File: src/rtl/radix4_div16.sv
// radix4_div16: 16-bit radix-4 restoring divider with valid/ready handshakes, 8-cycle CALC.
// Define DIV_SIGNED_EN for two's-complement truncating division; default build is unsigned.
module radix4_div16 (
    input  logic        clk,
    input  logic        rst_n,
    input  logic        in_valid,
    output logic        in_ready,
    input  logic [15:0] A,
    input  logic [15:0] B,
    output logic        out_valid,
    input  logic        out_ready,
    output logic [15:0] Q,
    output logic [15:0] R,
    output logic        div_by_zero
);
    typedef enum logic [1:0] {IDLE, CALC, DONE} state_t;
    state_t      r_state;
    logic [3:0]  r_cnt;
    logic [15:0] r_rem, r_dvd, r_quo, r_div, r_q, r_r;
    logic        r_dbz, r_ov;
    logic [15:0] w_a_mag, w_b_mag, w_q_fin, w_r_fin, w_rem_nxt, w_quo_nxt;
    logic [17:0] w_sh, w_b1, w_b2, w_b3;
    logic        w_ge1, w_ge2, w_ge3;
    logic [1:0]  w_dig;
    assign w_sh  = {r_rem, r_dvd[15:14]};
    assign w_b1  = {2'b00, r_div};
    assign w_b2  = {1'b0, r_div, 1'b0};
    assign w_b3  = w_b1 + w_b2;
    assign w_ge1 = w_sh >= w_b1;
    assign w_ge2 = w_sh >= w_b2;
    assign w_ge3 = w_sh >= w_b3;
    assign w_dig = {w_ge2, w_ge3 | (w_ge1 & ~w_ge2)};
    // the true remainder is below the divisor, so 16-bit modular subtraction is exact
    assign w_rem_nxt = w_ge3 ? w_sh[15:0] - w_b3[15:0] :
                       w_ge2 ? w_sh[15:0] - w_b2[15:0] :
                       w_ge1 ? w_sh[15:0] - w_b1[15:0] : w_sh[15:0];
    assign w_quo_nxt = {r_quo[13:0], w_dig};
`ifdef DIV_SIGNED_EN
    logic r_neg_q, r_neg_r;
    assign w_a_mag = A[15] ? -A : A;
    assign w_b_mag = B[15] ? -B : B;
    assign w_q_fin = r_neg_q ? -w_quo_nxt : w_quo_nxt;
    assign w_r_fin = r_neg_r ? -w_rem_nxt : w_rem_nxt;
    always_ff @(posedge clk or negedge rst_n)
        if (!rst_n) begin
            r_neg_q <= 1'b0;
            r_neg_r <= 1'b0;
        end else if (r_state == IDLE && in_valid) begin
            r_neg_q <= A[15] ^ B[15];
            r_neg_r <= A[15];
        end
`else
    assign w_a_mag = A;
    assign w_b_mag = B;
    assign w_q_fin = w_quo_nxt;
    assign w_r_fin = w_rem_nxt;
`endif
    always_ff @(posedge clk or negedge rst_n) begin
        if (!rst_n) begin
            r_state <= IDLE;
            r_cnt   <= 4'd0;
            r_rem   <= 16'd0;
            r_dvd   <= 16'd0;
            r_quo   <= 16'd0;
            r_div   <= 16'd0;
            r_q     <= 16'd0;
            r_r     <= 16'd0;
            r_dbz   <= 1'b0;
            r_ov    <= 1'b0;
        end else begin
            case (r_state)
                IDLE: if (in_valid) begin
                    r_dvd <= w_a_mag;
                    r_div <= w_b_mag;
                    r_rem <= 16'd0;
                    r_quo <= 16'd0;
                    if (B == 16'd0) begin
                        r_q     <= 16'hFFFF;
                        r_r     <= A;
                        r_dbz   <= 1'b1;
                        r_ov    <= 1'b1;
                        r_state <= DONE;
                    end else begin
                        r_cnt   <= 4'd7;
                        r_state <= CALC;
                    end
                end
                CALC: begin
                    r_rem <= w_rem_nxt;
                    r_quo <= w_quo_nxt;
                    r_dvd <= {r_dvd[13:0], 2'b00};
                    if (r_cnt == 4'd0) begin
                        r_q     <= w_q_fin;
                        r_r     <= w_r_fin;
                        r_dbz   <= 1'b0;
                        r_ov    <= 1'b1;
                        r_state <= DONE;
                    end else begin
                        r_cnt <= r_cnt - 4'd1;
                    end
                end
                DONE: if (out_ready) begin
                    r_ov    <= 1'b0;
                    r_state <= IDLE;
                end
                default: r_state <= IDLE;
            endcase
        end
    end
    assign in_ready    = (r_state == IDLE);
    assign out_valid   = r_ov;
    assign Q           = r_q;
    assign R           = r_r;
    assign div_by_zero = r_dbz;
endmodule

File: config.mk
export PLATFORM = ihp-sg13g2
export DESIGN_NAME = radix4_div16
export DESIGN_NICKNAME = d
export VERILOG_FILES = /design/src/rtl/radix4_div16.sv
export SDC_FILE = /design/constraint.sdc
export NUM_CORES = 1
export LEC_CHECK = 0
export BUFFER_PORTS_ARGS = -buffer_cell sg13g2_buf_2
export CAP_MARGIN = 20
export CORE_UTILIZATION = 62
export CTS_CLUSTER_SIZE = 5
export DETAILED_ROUTE_END_ITERATION = 10
export PLACE_DENSITY_LB_ADDON = 0.3
export SYNTH_ARGS = -nofsm -noshare
export SYNTH_HDL_FRONTEND = slang
export SYNTH_SLANG_ARGS = --single-unit
File: constraint.sdc
create_clock -name clk -period 3.72 [get_ports clk]
set_input_delay 0.558 -clock clk [delete_from_list [all_inputs] [get_ports clk]]
set_output_delay 0.558 -clock clk [all_outputs]
set_load 0.005 [all_outputs]
File: ihp-sg13g2_excerpts/config.mk
# Some lines of ihp-sg13g2/config.mk
# A value set with ?= is a default, which the design's own settings replace.
export DONT_USE_CELLS += \
sg13g2_lgcp_1 \
sg13g2_sighold \
sg13g2_slgcp_1 \
sg13g2_dfrbp_2
export CORE_MARGIN ?= 17.5
export PLACE_DENSITY ?= 0.65
export MIN_ROUTING_LAYER    ?= Metal2
export MAX_ROUTING_LAYER    ?= Metal5
File: ihp-sg13g2_excerpts/tech.lef
# Some lines of ihp-sg13g2/lef/sg13g2_tech.lef
LAYER Metal2
  TYPE ROUTING ;
  DIRECTION VERTICAL ;
  PITCH 0.48 ;
  WIDTH 0.20 ;
END Metal2
LAYER Metal3
  TYPE ROUTING ;
  DIRECTION HORIZONTAL ;
  PITCH 0.42 ;
  WIDTH 0.20 ;
END Metal3
LAYER Metal4
  TYPE ROUTING ;
  DIRECTION VERTICAL ;
  PITCH 0.48 ;
  WIDTH 0.20 ;
END Metal4
LAYER Metal5
  TYPE ROUTING ;
  DIRECTION HORIZONTAL ;
  PITCH 0.42 ;
  WIDTH 0.20 ;
END Metal5
# Some lines of ihp-sg13g2/lef/sg13g2_stdcell.lef
SITE CoreSite
  CLASS CORE ;
  SIZE 0.48 BY 3.78 ;
END CoreSite
File: ihp-sg13g2_excerpts/setRC.tcl
# Some lines of ihp-sg13g2/setRC.tcl
# Resistance in kohm and capacitance in pF, per um of wire. Final timing uses extracted values instead.
set_layer_rc -layer Metal2 -resistance 2.53519E-03 -capacitance 1.69121E-04
set_layer_rc -layer Metal3 -resistance 1.54329E-03 -capacitance 1.82832E-04
set_layer_rc -layer Metal4 -resistance 6.31424E-04 -capacitance 1.66454E-04
set_layer_rc -layer Metal5 -resistance 6.84051E-04 -capacitance 8.57431E-05
set_wire_rc -signal -resistance 2.07259E-03 -capacitance 1.73072E-04
set_wire_rc -clock -resistance 2.48603E-03 -capacitance 1.44812E-04
File: ihp-sg13g2_excerpts/cells.lib
/* Parts of the Liberty data used for synthesis and timing (excerpt, values as in the source).
   Cells: for some kinds of gate, the type with the most total area after synthesis of run 1. Some
   cells of the worst setup path after layout of run 1 are included. Delay tables are given for some
   arcs of that path. Of an arc's conditions, only those that set its delay on the path are kept.
   The other tables are samples, cut to their first index points. Everything else is left out. */
/* ihp-sg13g2/lib/sg13g2_stdcell_typ_1p20V_25C.lib */
library (sg13g2_stdcell_typ_1p20V_25C) {
  delay_model : table_lookup;
  capacitive_load_unit (1,pf);
  leakage_power_unit : "1pW";
  time_unit : "1ns";
  voltage_unit : "1V";
  input_threshold_pct_fall : 50;
  input_threshold_pct_rise : 50;
  nom_temperature : 25;
  nom_voltage : 1.2;
  output_threshold_pct_fall : 50;
  output_threshold_pct_rise : 50;
  slew_lower_threshold_pct_fall : 20;
  slew_lower_threshold_pct_rise : 20;
  slew_upper_threshold_pct_fall : 80;
  slew_upper_threshold_pct_rise : 80;
  operating_conditions (sg13g2_stdcell_typ_1p20V_25C) {
    process : 1;
    temperature : 25;
    voltage : 1.2;
  }
  power_lut_template (POWER_7x7ds1) {
    variable_1 : input_transition_time;
    variable_2 : total_output_net_capacitance;
  }
  lu_table_template (TIMING_DELAY_7x7ds1) {
    variable_1 : input_net_transition;
    variable_2 : total_output_net_capacitance;
  }
  power_lut_template (passive_POWER_7x1ds1) {
    variable_1 : input_transition_time;
  }
  cell (sg13g2_a221oi_1) {
    area : 14.5152;
    pin (Y) {
      direction : "output";
      function : "!((A1*A2)+(B1*B2)+C1)";
      max_capacitance : 0.3;
      timing () {
        related_pin : "A1";
        timing_sense : negative_unate;
        timing_type : combinational;
        when : "(A2 * !B1 * !B2 * !C1)";
        cell_fall (TIMING_DELAY_7x7ds1) {
          index_1 ("0.0186, 0.0966, 0.174, 0.3294, 0.6408, 1.263, 2.5074");
          index_2 ("0.001, 0.0234, 0.039, 0.0648, 0.108, 0.18, 0.3");
          values ( \
            "0.0513112, 0.151401, 0.216943, 0.323935, 0.502083, 0.797444, 1.28912", \
            "0.0874307, 0.193523, 0.25923, 0.36619, 0.54412, 0.839857, 1.33134", \
            "0.111719, 0.232021, 0.300224, 0.408135, 0.586031, 0.881494, 1.37388", \
            "0.147314, 0.294523, 0.372509, 0.488092, 0.669152, 0.964636, 1.45568", \
            "0.197578, 0.389442, 0.485829, 0.623048, 0.824796, 1.13196, 1.62447", \
            "0.264848, 0.524419, 0.650969, 0.827479, 1.07415, 1.42764, 1.95458", \
            "0.351872, 0.70733, 0.880998, 1.11602, 1.44133, 1.88687, 2.51316" \
          );
        }
      }
    }
    pin (A1) {
      direction : "input";
      capacitance : 0.00296655;
    }
    pin (A2) {
      direction : "input";
      capacitance : 0.00300247;
    }
    pin (B1) {
      direction : "input";
      capacitance : 0.00292453;
    }
    pin (B2) {
      direction : "input";
      capacitance : 0.00302059;
    }
    pin (C1) {
      direction : "input";
      capacitance : 0.0028559;
    }
  }
  cell (sg13g2_dfrbpq_1) {
    area : 48.9888;
    cell_leakage_power : 510.516;
    pin (Q) {
      direction : "output";
      function : "IQ";
      max_capacitance : 0.3;
    }
    pin (CLK) {
      direction : "input";
      capacitance : 0.00276968;
      internal_power () {
        rise_power (passive_POWER_7x1ds1) {
          index_1 ("0.0186, 0.0966, 0.174");
          values ( \
            "0.0110468, 0.0106605, 0.0106869" \
          );
        }
      }
    }
    pin (D) {
      direction : "input";
      capacitance : 0.00141962;
    }
    pin (RESET_B) {
      direction : "input";
      capacitance : 0.00508666;
    }
    ff (IQ,IQN) {
      clear : "RESET_B'";
      clocked_on : "CLK";
      next_state : "D";
    }
  }
  cell (sg13g2_mux2_1) {
    area : 18.144;
    cell_leakage_power : 246.339;
    pin (X) {
      direction : "output";
      function : "(!S*A0)+(S*A1)";
      max_capacitance : 0.3;
    }
    pin (A0) {
      direction : "input";
      capacitance : 0.00278055;
    }
    pin (A1) {
      direction : "input";
      capacitance : 0.00288461;
    }
    pin (S) {
      direction : "input";
      capacitance : 0.00505031;
    }
  }
  cell (sg13g2_nand2_1) {
    area : 7.2576;
    cell_leakage_power : 81.2456;
    pin (Y) {
      direction : "output";
      function : "!(A*B)";
      max_capacitance : 0.3;
    }
    pin (A) {
      direction : "input";
      capacitance : 0.00288593;
    }
    pin (B) {
      direction : "input";
      capacitance : 0.00297812;
    }
  }
  cell (sg13g2_o21ai_1) {
    area : 9.072;
    cell_leakage_power : 126.64;
    pin (Y) {
      direction : "output";
      function : "!((A1+A2)*B1)";
      max_capacitance : 0.3;
      timing () {
        related_pin : "A2";
        timing_sense : negative_unate;
        timing_type : combinational;
        cell_rise (TIMING_DELAY_7x7ds1) {
          index_1 ("0.0186, 0.0966, 0.174, 0.3294, 0.6408, 1.263, 2.5074");
          index_2 ("0.001, 0.0234, 0.039, 0.0648, 0.108, 0.18, 0.3");
          values ( \
            "0.0584838, 0.216364, 0.323736, 0.501108, 0.797254, 1.29094, 2.11355", \
            "0.0878974, 0.251992, 0.359716, 0.537206, 0.834034, 1.32767, 2.1505", \
            "0.108542, 0.286795, 0.394957, 0.572486, 0.869307, 1.3633, 2.186", \
            "0.138326, 0.351492, 0.466028, 0.646014, 0.942668, 1.43697, 2.25916", \
            "0.182284, 0.454787, 0.590403, 0.787454, 1.09313, 1.58775, 2.4096", \
            "0.246029, 0.602823, 0.773941, 1.01491, 1.36082, 1.8818, 2.7062", \
            "0.341258, 0.812032, 1.03885, 1.34698, 1.78162, 2.39048, 3.28783" \
          );
        }
      }
      internal_power () {
        related_pin : "B1";
        rise_power (POWER_7x7ds1) {
          index_1 ("0.0186, 0.0966, 0.174");
          index_2 ("0.001, 0.0234, 0.039");
          values ( \
            "0.00172614, 0.00224959, 0.00224182", \
            "0.00156982, 0.00200902, 0.00204874", \
            "0.00172095, 0.00186158, 0.00200056" \
          );
        }
      }
    }
    pin (A1) {
      direction : "input";
      capacitance : 0.00337155;
    }
    pin (A2) {
      direction : "input";
      capacitance : 0.0033406;
    }
    pin (B1) {
      direction : "input";
      capacitance : 0.00320963;
    }
  }
  cell (sg13g2_xnor2_1) {
    area : 14.5152;
    cell_leakage_power : 194.767;
    pin (Y) {
      direction : "output";
      function : "!(A^B)";
      max_capacitance : 0.3;
    }
    pin (A) {
      direction : "input";
      capacitance : 0.00562179;
    }
    pin (B) {
      direction : "input";
      capacitance : 0.00508831;
    }
  }
}
### Word level (Yosys, flattened, before mapping)

Cells that the tools add are included.

| operators by class | value |
|---|---|
| muxes and demuxes | 32 |
| bitwise logic cells | 3 |
| eq/ne operators | 8 |
| reductions and logical operators | 11 |
| $add $sub $neg | 5 |
| order comparisons | 3 |

Operators by type and width:

| cell | count |
|---|---|
| 16-bit 2-to-1 mux | 11 |
| 16-bit one-hot mux with 2 select lines | 4 |
| 16-bit subtractor | 3 |
| 14-bit one-hot mux with 2 select lines | 1 |
| 16-bit by 17-bit adder with 18-bit output | 1 |
| 18-bit by 16-bit greater-or-equal comparator with 1-bit output | 1 |
| 18-bit by 17-bit greater-or-equal comparator with 1-bit output | 1 |
| 18-bit greater-or-equal comparator | 1 |
| 16-bit zero test | 1 |
| 4-bit 2-to-1 mux | 3 |
| 2-bit != test, second input constant | 5 |
| 2-bit 2-to-1 mux | 4 |
| 4-bit one-hot mux with 2 select lines | 1 |
| 4-bit AND reduction | 2 |
| 2-bit one-hot mux with 3 select lines | 1 |
| 1-bit 2-to-1 mux | 5 |
| 5-bit AND reduction | 1 |
| 4-bit zero test | 1 |
| 2-bit AND reduction | 2 |
| 4-bit by 1-bit subtractor with 4-bit output, second input constant | 1 |
| 1-bit one-hot mux with 3 select lines | 1 |
| 3-bit AND reduction | 1 |
| 3-bit nonzero test | 1 |
| 2-bit by 1-bit equality test with 1-bit output, second input constant | 1 |
| other kinds (8) | 8 |

| storage, ports and cells | value |
|---|---|
| flip-flop bits (word level) | 102 |
| word-level logic and storage cells | 72 |

### Depth between registers and ports, before layout

Gate-level depths: netlist of run 1.

| logic depth | value |
|---|---|
| depth in word-level cells | 6 |
| depth in mapped cells | 19 |

### Worst setup path before layout of run 1

OpenSTA, ideal clock, no wires.

| path | value |
|---|---|
| kind | reg-to-reg |
| from | register r_div[2] |
| to | register r_r[10] (netlist: R[10]) |
| period minus slack after synthesis | 2627 ps |
| buffers on the path | 4 |
| required time | 3596 ps |
| arrival time | 2503 ps |
| slack | 1093 ps |
| library setup time | 124 ps |
| stages on the path, launching flop included | 19 |
| cells stage by stage | dfrbpq_1 buf_16 inv_2 mux2_1 xnor2_1 a221oi_1 or4_1 a221oi_1 buf_2 a21oi_1 o21ai_1 nor4_1 or4_1 buf_8 buf_16 mux2_1 mux2_1 o21ai_1 o21ai_1 |

| between the ends | value |
|---|---|
| word-level cells in the longest chain between the ends | 6 |

Ends and longest elaborated chain:

| element | line | RTL |
|---|---|---|
| start: declaration | 19 | `logic [15:0] r_rem, r_dvd, r_quo, r_div, r_q, r_r;` |
| start signal: assignment | 74 | `r_div <= w_b_mag;` |
| branches (longest 3 deep; another with 16-bit by 17-bit adder with 18-bit output) | n/a |  |
| 16-bit 2-to-1 mux (*) | 34 | `assign w_rem_nxt = w_ge3 ? w_sh[15:0] - w_b3[15:0] :` |
| 16-bit 2-to-1 mux (*) | 92 | `if (r_cnt == 4'd0) begin` |
| 16-bit one-hot mux with 2 select lines (*) | 71 | `case (r_state)` |
| end signal: assignment | 94 | `r_r <= w_r_fin;` |
| end: declaration | 19 |  |

Every way passes the cells marked *. The select of a mux whose other input is x is not followed.
A chain may end at the register's enable or synchronous reset.

### Worst setup path after layout of run 1

| path | value |
|---|---|
| from | register r_div[1] |
| to | register r_r[5] (netlist: R[5]) |

The elaborated chain is that of the path after synthesis.

### Cells and area after synthesis of run 1, for the excerpt's cell types

Instances and area:

| cell type | count | total area (µm²) |
|---|---|---|
| dfrbpq_1 | 102 | 4996.9 |
| o21ai_1 | 133 | 1206.6 |
| xnor2_1 | 59 | 856.4 |
| mux2_1 | 46 | 834.6 |
| nand2_1 | 105 | 762.0 |
| a221oi_1 | 26 | 377.4 |
| types not in the excerpt (26) | 582 | 5287.4 |
| all cells | 1053 | 14321.3 |

### Cell delays on the worst setup path of the routed design of run 1

With extracted wires. A load is pins plus wire; the timer also models wire resistance, so a delay can differ from the table's value at that load.

| start of the path | value |
|---|---|
| kind | reg-to-reg |
| clock arrival at the launching flip-flop | 0.2962 ns |

Arcs:

| cell type | timing arc | edges | input wire delay (ns) | input transition (ns) | fanout | load (pF) | arc delay (ns) | output arrival (ns) |
|---|---|---|---|---|---|---|---|---|
| dfrbpq_1 | CLK to Q | rise to rise | 0.0000 | 0.0297 | 8 | 0.0376 | 0.2661 | 0.5623 |
| buf_1 | A to X | rise to rise | 0.0008 | 0.1577 | 8 | 0.0316 | 0.1890 | 0.7521 |
| nor2b_1 | B_N to Y | rise to rise | 0.0004 | 0.1350 | 2 | 0.0085 | 0.1600 | 0.9125 |
| a221oi_1 | B1 to Y | rise to fall | 0.0000 | 0.1049 | 1 | 0.0036 | 0.0919 | 1.0044 |
| a221oi_1 | A2 to Y | fall to rise | 0.0000 | 0.0879 | 1 | 0.0029 | 0.1629 | 1.1673 |
| buf_1 | A to X | rise to rise | 0.0000 | 0.1065 | 6 | 0.0267 | 0.1611 | 1.3284 |
| a221oi_1 | A1 to Y | rise to fall | 0.0002 | 0.1151 | 3 | 0.0135 | 0.1542 | 1.4829 |
| or4_1 | B to X | fall to fall | 0.0001 | 0.1415 | 1 | 0.0082 | 0.2473 | 1.7303 |
| a221oi_1 | A2 to Y | fall to rise | 0.0001 | 0.0570 | 2 | 0.0139 | 0.2487 | 1.9792 |
| a21oi_1 | A2 to Y | rise to fall | 0.0002 | 0.2332 | 3 | 0.0181 | 0.1978 | 2.1772 |
| o21ai_1 | A1 to Y | fall to rise | 0.0003 | 0.1444 | 5 | 0.0222 | 0.2640 | 2.4416 |
| nor4_1 | B to Y | rise to fall | 0.0003 | 0.2498 | 1 | 0.0063 | 0.1190 | 2.5608 |
| or4_1 | B to X | fall to fall | 0.0001 | 0.0783 | 7 | 0.0268 | 0.2974 | 2.8583 |
| buf_1 | A to X | fall to fall | 0.0004 | 0.1137 | 8 | 0.0499 | 0.2052 | 3.0640 |
| buf_1 | A to X | fall to fall | 0.0013 | 0.1593 | 3 | 0.0213 | 0.1538 | 3.2191 |
| mux2_1 | S to X | fall to rise | 0.0002 | 0.0760 | 1 | 0.0059 | 0.1553 | 3.3746 |
| xnor2_1 | B to Y | rise to rise | 0.0000 | 0.0438 | 2 | 0.0088 | 0.1035 | 3.4782 |
| a21oi_1 | A2 to Y | rise to fall | 0.0001 | 0.1084 | 1 | 0.0055 | 0.0967 | 3.5749 |
| o21ai_1 | A2 to Y | fall to rise | 0.0001 | 0.0735 | 1 | 0.0040 | 0.1005 | 3.6755 |

| at the end point | value |
|---|---|
| arrival time | 3.6755 ns |
| required time | 3.8888 ns |
| slack | 0.2132 ns |

==> results.sh, run 1 <==
export IMPL_place_gp_congestion=0.519
export IMPL_antennaDiodeCount=0
export IMPL_cts_repair_resized=0
export IMPL_post_route_period_util_pct=94.3
export IMPL_synth_compound_area_share_pct=21.5
export IMPL_routedWlPerCell_um=26.7
export IMPL_start_util_pct=64.1
export IMPL_grt_pass1_wl_mm=48.0
export IMPL_slew_viol_final=0
export IMPL_grt_pass1_vias=7366
export IMPL_synth_area_mm2=0.0143
export IMPL_drtPass1Iterations=5
export IMPL_worstSetupPathType="flop to flop"
export IMPL_die_area_mm2=0.0350
export IMPL_design_core_area_mm2=0.0224
export IMPL_worstSetupStartpointType="flop"
export IMPL_wl_mm=30.7
export IMPL_grt_usage_pct=11.9
export IMPL_dr_wl_metal3_mm=12.7
export IMPL_row_count=39
export IMPL_pin_count=71
export IMPL_via_per_inst=6.72
export IMPL_max_freq_ghz=0.285
export IMPL_grt_antenna_before_repair=0
export IMPL_final_nets=1181
export IMPL_cts_buffers=17
export IMPL_r2r_setup_slack_ps=210
export IMPL_ys_types=32
export IMPL_yosysWarnings=1
export IMPL_tightest_slew_ps=469
export IMPL_via_count=7747
export IMPL_maxCapViolations=0
export IMPL_cts_setup_buffers=0
export IMPL_synth_ff_type="dfrbpq_1"
export IMPL_fin_crit_ps=3510
export IMPL_synth_xor_area_share_pct=6.49
export IMPL_path_max_fanout=8
export IMPL_root_buffer="buf_8"
export IMPL_cts_tree="done"
export IMPL_cts_max_path_buffers=2
export IMPL_floorplan_tapcells=0
export IMPL_clk_latency_ps=310
export IMPL_ys_ff_latch=102
export IMPL_synthCells=1053
export IMPL_cts_hold_buf=0
export IMPL_die_w_um=187
export IMPL_metal4_length_mm=1.90
export IMPL_arrival_ps=3680
export IMPL_dp_hpwl_mm=24.2
export IMPL_finalSetupTns_ps=0
export IMPL_outcome="finished with violations"
export IMPL_synth_comb_area_leader="simple AND/OR/NAND/NOR gates"
export IMPL_drc_errors=0
export IMPL_htreeDepth=4
export IMPL_crit_path_end_kind="flop"
export IMPL_syn_avg_cell_area_um2=13.6
export IMPL_synthMuxAreaShare_pct=5.83
export IMPL_synth_simple_area_share_pct=22.0
export IMPL_grt_max_degree=17
export IMPL_clock_skew_ps=16.9
export IMPL_hp_class="flop to flop"
export IMPL_drive_above_1_share_pct=8.33
export IMPL_wl_metal2_mm=16.1
export IMPL_grt_ovfl_total=0
export IMPL_port_buffers=70
export IMPL_drt_first_iter_violations=686
export IMPL_rsz0062_at_grt="no"
export IMPL_ys_seq_area_share_pct=34.9
export IMPL_hold_viol=0
export IMPL_violations="max-fanout violations"
export IMPL_cp_required_ps=3890
export IMPL_clock_sinks=102
export IMPL_die_h_um=187
export IMPL_syn_to_final_growth_pct=8.72
export IMPL_drv_fanout=1
export IMPL_syn_nets=1089
export IMPL_postRouteAntennaNets=0
export IMPL_slew_headroom_pct=81.3
export IMPL_setup_violations=0
export IMPL_path_clk_slew_ps=30
==> synthesized netlist by cell type, types with 26 or more instances <==
cell type | number | share of area [%]
nor2_1 | 65 | 3.3
buf_1 | 73 | 3.7
nand2_1 | 105 | 5.3
nand3_1 | 32 | 2.0
inv_1 | 77 | 2.9
a22oi_1 | 41 | 3.1
a221oi_1 | 26 | 2.6
xnor2_1 | 59 | 6.0
nor2b_1 | 37 | 2.3
dfrbpq_1 | 102 | 35
o21ai_1 | 133 | 8.4
nand2b_1 | 27 | 1.7
a21oi_1 | 81 | 5.1
mux2_1 | 46 | 5.8
==> cell families (layout without fill, tap and decap cells) <==
| family | count (synthesis) | count (layout) |
|---|---|---|
| AO/OA/AOI/OAI | 306 | 306 |
| XOR/XNOR | 64 | 64 |
| buffers and inverters | 172 | 272 |
| flip-flops | 102 | 102 |
| multiplexers | 46 | 46 |
| AND/OR/NAND/NOR | 363 | 363 |
==> registers in the layout, summed over array words and instances, names as in the netlist <==
register	count
Q	16
R	16
r_div	16
r_dvd	16
r_rem	16
r_quo	14
r_cnt	4
r_state	2
div_by_zero	1
out_valid	1
==> layer usage <==
metal / share of wire (%) / GRT usage, %
Metal2: 52 / 30.7
Metal5: 0.24 / 0
Metal4: 6.2 / 0.372
Metal3: 41 / 17.7
==> final timing paths <==
path	start	end	depth (start not counted)
setup / recovery	r_div[1]	R[5]	18
hold / removal	r_cnt[3]	r_cnt[3]	1
setup reg to reg	r_div[1]	R[5]	18
hold reg to reg	r_cnt[3]	r_cnt[3]	1
max in group asynchronous	rst_n	r_div[0]	4
min in group asynchronous	rst_n	Q[5]	1
==> per-stage QoR <==
stage | setup slack [ps] | hold WS (ps) | area (µm²) | std cells | util [%]
after floorplan | 1090 | 254 | 14300 | 1053 | -
after global placement | 525 | 266 | 14800 | 1126 | 66.0
final | 213 | 278 | 15600 | 1153 | 69.6
after CTS | 278 | 279 | 15600 | 1153 | 69.6
after detailed placement | 378 | 270 | 14800 | 1126 | 66.0
after global routing | 14.1 | 292 | 15600 | 1153 | 69.6
==> layout make-up <==
class | count | area (µm²)
Inverter | 80 | 441
Fill cell | 1105 | 6790
Clock inverter | 10 | 54.4
Sequential cell | 102 | 5000
Timing Repair Buffer | 165 | 1330
Multi-Input combinational cell | 779 | 8000
Clock buffer | 17 | 749
==> placed cells by master, fill, tap and decap left out, types with 37 or more instances in the layout <==
cell type,synthesis,layout
dfrbpq_1,102,102
buf_2,7,74
buf_1,73,91
a21oi_1,81,81
o21ai_1,133,133
nor2_1,65,65
a22oi_1,41,41
inv_1,77,87
nor2b_1,37,37
mux2_1,46,46
xnor2_1,59,59
nand2_1,105,105
==> worst max-delay path, cell delays in order, from the launching register on <==
cell	delay (ps)
dfrbpq_1	270
buf_1	190
nor2b_1	160
a221oi_1	90
a221oi_1	160
buf_1	160
a221oi_1	150
or4_1	250
a221oi_1	250
a21oi_1	200
o21ai_1	260
nor4_1	120
or4_1	300
buf_1	210
buf_1	150
mux2_1	160
xnor2_1	100
a21oi_1	100
o21ai_1	100
Power of run 1 is left out: the tool's default activity adds up to more than one toggle a clock period on the data nets, which glitch-free logic cannot reach.
==> run 2: changes to the inputs <==
RECOVER_POWER = 100   (was default)
==> results.sh, run 2 (synthesized netlist as in run 1, its figures left out) <==
export IMPL_fin_crit_ps=3490
export IMPL_final_nets=1181
export IMPL_final_common_cell="o21ai_1"
export IMPL_rsz0062_at_grt="no"
export IMPL_cts_hold_buf=0
export IMPL_drt_first_iter_violations=648
export IMPL_drv_fanout=1
export IMPL_hp_class="flop to flop"
export IMPL_cp_required_ps=3890
export IMPL_arrival_ps=3660
export IMPL_row_count=39
export IMPL_routedWlPerCell_um=26.6
export IMPL_slew_viol_final=0
export IMPL_outcome="finished with violations"
export IMPL_cts_buffers=17
export IMPL_post_route_period_util_pct=93.8
export IMPL_cts_max_path_buffers=2
export IMPL_drtPass1Iterations=4
export IMPL_die_area_mm2=0.0350
export IMPL_drive_above_1_share_pct=4.94
export IMPL_design_core_area_mm2=0.0224
export IMPL_via_count=7717
export IMPL_path_clk_slew_ps=30
export IMPL_crit_path_end_kind="flop"
export IMPL_pin_count=71
export IMPL_via_per_inst=6.69
export IMPL_grt_pass1_wl_mm=48.0
export IMPL_wl_mm=30.7
export IMPL_start_util_pct=64.1
export IMPL_die_h_um=187
export IMPL_cts_tree="done"
export IMPL_place_gp_congestion=0.519
export IMPL_dp_hpwl_mm=24.2
export IMPL_cts_repair_resized=0
export IMPL_grt_ovfl_total=0
export IMPL_floorplan_tapcells=0
export IMPL_tightest_slew_ps=484
export IMPL_root_buffer="buf_8"
export IMPL_antennaDiodeCount=0
export IMPL_die_w_um=187
export IMPL_drc_errors=0
export IMPL_grt_antenna_before_repair=0
export IMPL_clock_sinks=102
export IMPL_final_cell_mix="133 x o21ai_1, 130 x buf_1, 105 x nand2_1"
export IMPL_postRouteAntennaNets=0
export IMPL_grt_pass1_vias=7366
export IMPL_worstSetupPathType="flop to flop"
export IMPL_syn_to_final_growth_pct=8.22
export IMPL_clk_latency_ps=310
export IMPL_htreeDepth=4
export IMPL_maxCapViolations=0
export IMPL_worstSetupStartpointType="flop"
export IMPL_clock_skew_ps=17.8
export IMPL_grt_usage_pct=11.9
export IMPL_hold_viol=0
export IMPL_finalSetupTns_ps=0
export IMPL_setup_violations=0
export IMPL_cts_setup_buffers=0
export IMPL_port_buffers=70
export IMPL_slew_headroom_pct=80.7
export IMPL_path_max_fanout=8
export IMPL_violations="max-fanout violations"
export IMPL_max_freq_ghz=0.287
export IMPL_grt_max_degree=17
-- run 2: layout make-up --
class	count	area, µm²
repair buffers	165	1260
inverters	80	441
flip-flops and latches	102	5000
clock buffers	17	749
fillers	1132	6860
multi-input cells	779	8000
clock inverters	10	54.4
-- run 2: path summary, 6_finish.rpt --
path,startpoint,end,slack [ps],cells past startpoint
setup / recovery,r_div[1],R[5],230,18
hold / removal,r_cnt[3],r_cnt[3],280,1
setup reg to reg,r_div[1],R[5],230,18
hold reg to reg,r_cnt[3],r_cnt[3],280,1
max in group asynchronous,rst_n,r_rem[2],2320,5
min in group asynchronous,rst_n,Q[5],560,1
-- run 2: per-layer routing --
metal | global-route usage (%) | vias to the layer above | wire, µm
Metal5 | 0 | - | 44
Metal4 | 0.372 | 2 | 1930
Metal3 | 17.7 | 327 | 12700
Metal2 | 30.7 | 3507 | 16100
Metal1 | - | 3881 | -
-- run 2: stage by stage --
stage	hold WS, ps	std cells	utilization, %	setup slack [ps]	cell area (µm²)
2_1_floorplan	254	1053	-	1090	14300
3_3_place_gp	266	1126	66.0	525	14800
3_5_place_dp	270	1126	66.0	378	14800
4_1_cts	279	1153	69.6	278	15600
5_1_grt	292	1153	69.3	14.1	15500
6_report	279	1153	69.3	231	15500
-- run 2: critical path, stage by stage (launching register included) --
cell,delay [ps]
dfrbpq_1,260
buf_1,190
nor2b_1,160
a221oi_1,90
a221oi_1,160
buf_1,160
a221oi_1,160
or4_1,250
a221oi_1,250
a21oi_1,200
o21ai_1,250
nor4_1,120
or4_1,300
buf_1,200
buf_1,150
mux2_1,160
xnor2_1,100
a21oi_1,100
o21ai_1,100
Power of run 2 is left out for the same reason.
==> run 3: changes to the inputs <==
RECOVER_POWER = 50   (was 100)
==> results.sh, run 3 (synthesized netlist as in run 1, its figures left out) <==
export IMPL_cts_setup_buffers=0
export IMPL_drt_first_iter_violations=666
export IMPL_die_h_um=187
export IMPL_place_gp_congestion=0.519
export IMPL_maxCapViolations=0
export IMPL_antennaDiodeCount=0
export IMPL_path_clk_slew_ps=30
export IMPL_cts_repair_resized=0
export IMPL_clock_sinks=102
export IMPL_via_per_inst=6.67
export IMPL_cts_max_path_buffers=2
export IMPL_postRouteAntennaNets=0
export IMPL_tightest_slew_ps=463
export IMPL_htreeDepth=4
export IMPL_clk_latency_ps=310
export IMPL_start_util_pct=64.1
export IMPL_cts_tree="done"
export IMPL_wl_mm=30.8
export IMPL_root_buffer="buf_8"
export IMPL_grt_usage_pct=11.9
export IMPL_post_route_period_util_pct=93.7
export IMPL_worstSetupStartpointType="flop"
export IMPL_crit_path_end_kind="flop"
export IMPL_finalSetupTns_ps=0
export IMPL_routedWlPerCell_um=26.7
export IMPL_final_common_cell="o21ai_1"
export IMPL_rsz0062_at_grt="no"
export IMPL_hold_depth=1
export IMPL_slew_viol_final=0
export IMPL_grt_antenna_before_repair=0
export IMPL_path_max_fanout=8
export IMPL_cp_required_ps=3890
export IMPL_hold_viol=0
export IMPL_max_freq_ghz=0.287
export IMPL_grt_max_degree=17
export IMPL_violations="max-fanout violations"
export IMPL_min_from="r_cnt[3]"
export IMPL_arrival_ps=3650
export IMPL_grt_ovfl_total=0
export IMPL_reg2reg_depth=18
export IMPL_design_core_area_mm2=0.0224
export IMPL_fill_cells=1130
export IMPL_via_count=7693
export IMPL_drtPass1Iterations=5
export IMPL_outcome="finished with violations"
export IMPL_dp_hpwl_mm=24.2
export IMPL_die_area_mm2=0.0350
export IMPL_die_w_um=187
export IMPL_cts_buffers=17
export IMPL_final_nets=1181
export IMPL_drv_fanout=1
export IMPL_grt_pass1_vias=7366
export IMPL_grt_pass1_wl_mm=48.0
export IMPL_setup_violations=0
export IMPL_r2r_start="r_div[1]"
export IMPL_clock_skew_ps=17.9
export IMPL_slew_headroom_pct=81.6
export IMPL_startpoint="r_div[1]"
export IMPL_drive_above_1_share_pct=5.12
export IMPL_row_count=39
export IMPL_worstSetupPathType="flop to flop"
export IMPL_drc_errors=0
export IMPL_fin_crit_ps=3480
export IMPL_cts_hold_buf=0
export IMPL_port_buffers=70
export IMPL_final_cell_mix="133 x o21ai_1, 128 x buf_1, 105 x nand2_1"
export IMPL_pin_count=71
export IMPL_syn_to_final_growth_pct=8.25
export IMPL_hp_class="flop to flop"
export IMPL_floorplan_tapcells=0
-- run 3: worst max-delay path, stage by stage (launching register included) --
cell      delay, ps
dfrbpq_1        260
buf_1           190
nor2b_1         160
a221oi_1         90
a221oi_1        160
buf_1           160
a221oi_1        160
or4_1           250
a221oi_1        250
a21oi_1         190
o21ai_1         250
nor4_1          110
or4_1           300
buf_1           200
buf_1           150
mux2_1          150
xnor2_1         100
a21oi_1         100
o21ai_1         100
-- run 3: area by class of cell --
class | instances | area, µm² | area share (%)
clock buffers | 17 | 749 | 4.83
clock inverters | 10 | 54.4 | 0.351
inverters | 80 | 441 | 2.84
multi-input cells | 779 | 8000 | 51.6
flip-flops and latches | 102 | 5000 | 32.2
repair buffers | 165 | 1260 | 8.16
-- run 3: layer usage --
layer   routed length [µm]  GRT usage, %
Metal2               16200          30.7
Metal3               12700          17.7
Metal4                1860         0.372
Metal5                  45             0
-- run 3: through the flow --
stage,instances,hold WS [ps],setup WS (ps),util (%),cell area (µm²)
finish,1153,279,236,69.3,15500
global route,1153,292,14.1,69.3,15500
CTS,1153,279,278,69.6,15600
detailed placement,1126,270,378,66.0,14800
global placement,1126,266,525,66.0,14800
floorplan,1053,254,1090,-,14300
-- run 3: final timing paths --
check | endpoint | slack, ps
worst max-delay path | R[5] | 240
worst min-delay path | r_cnt[3] | 280
worst max register to register | R[5] | 240
worst min register to register | r_cnt[3] | 280
max in group asynchronous | r_rem[2] | 2310
min in group asynchronous | Q[5] | 560
Power of run 3 is left out for the same reason.
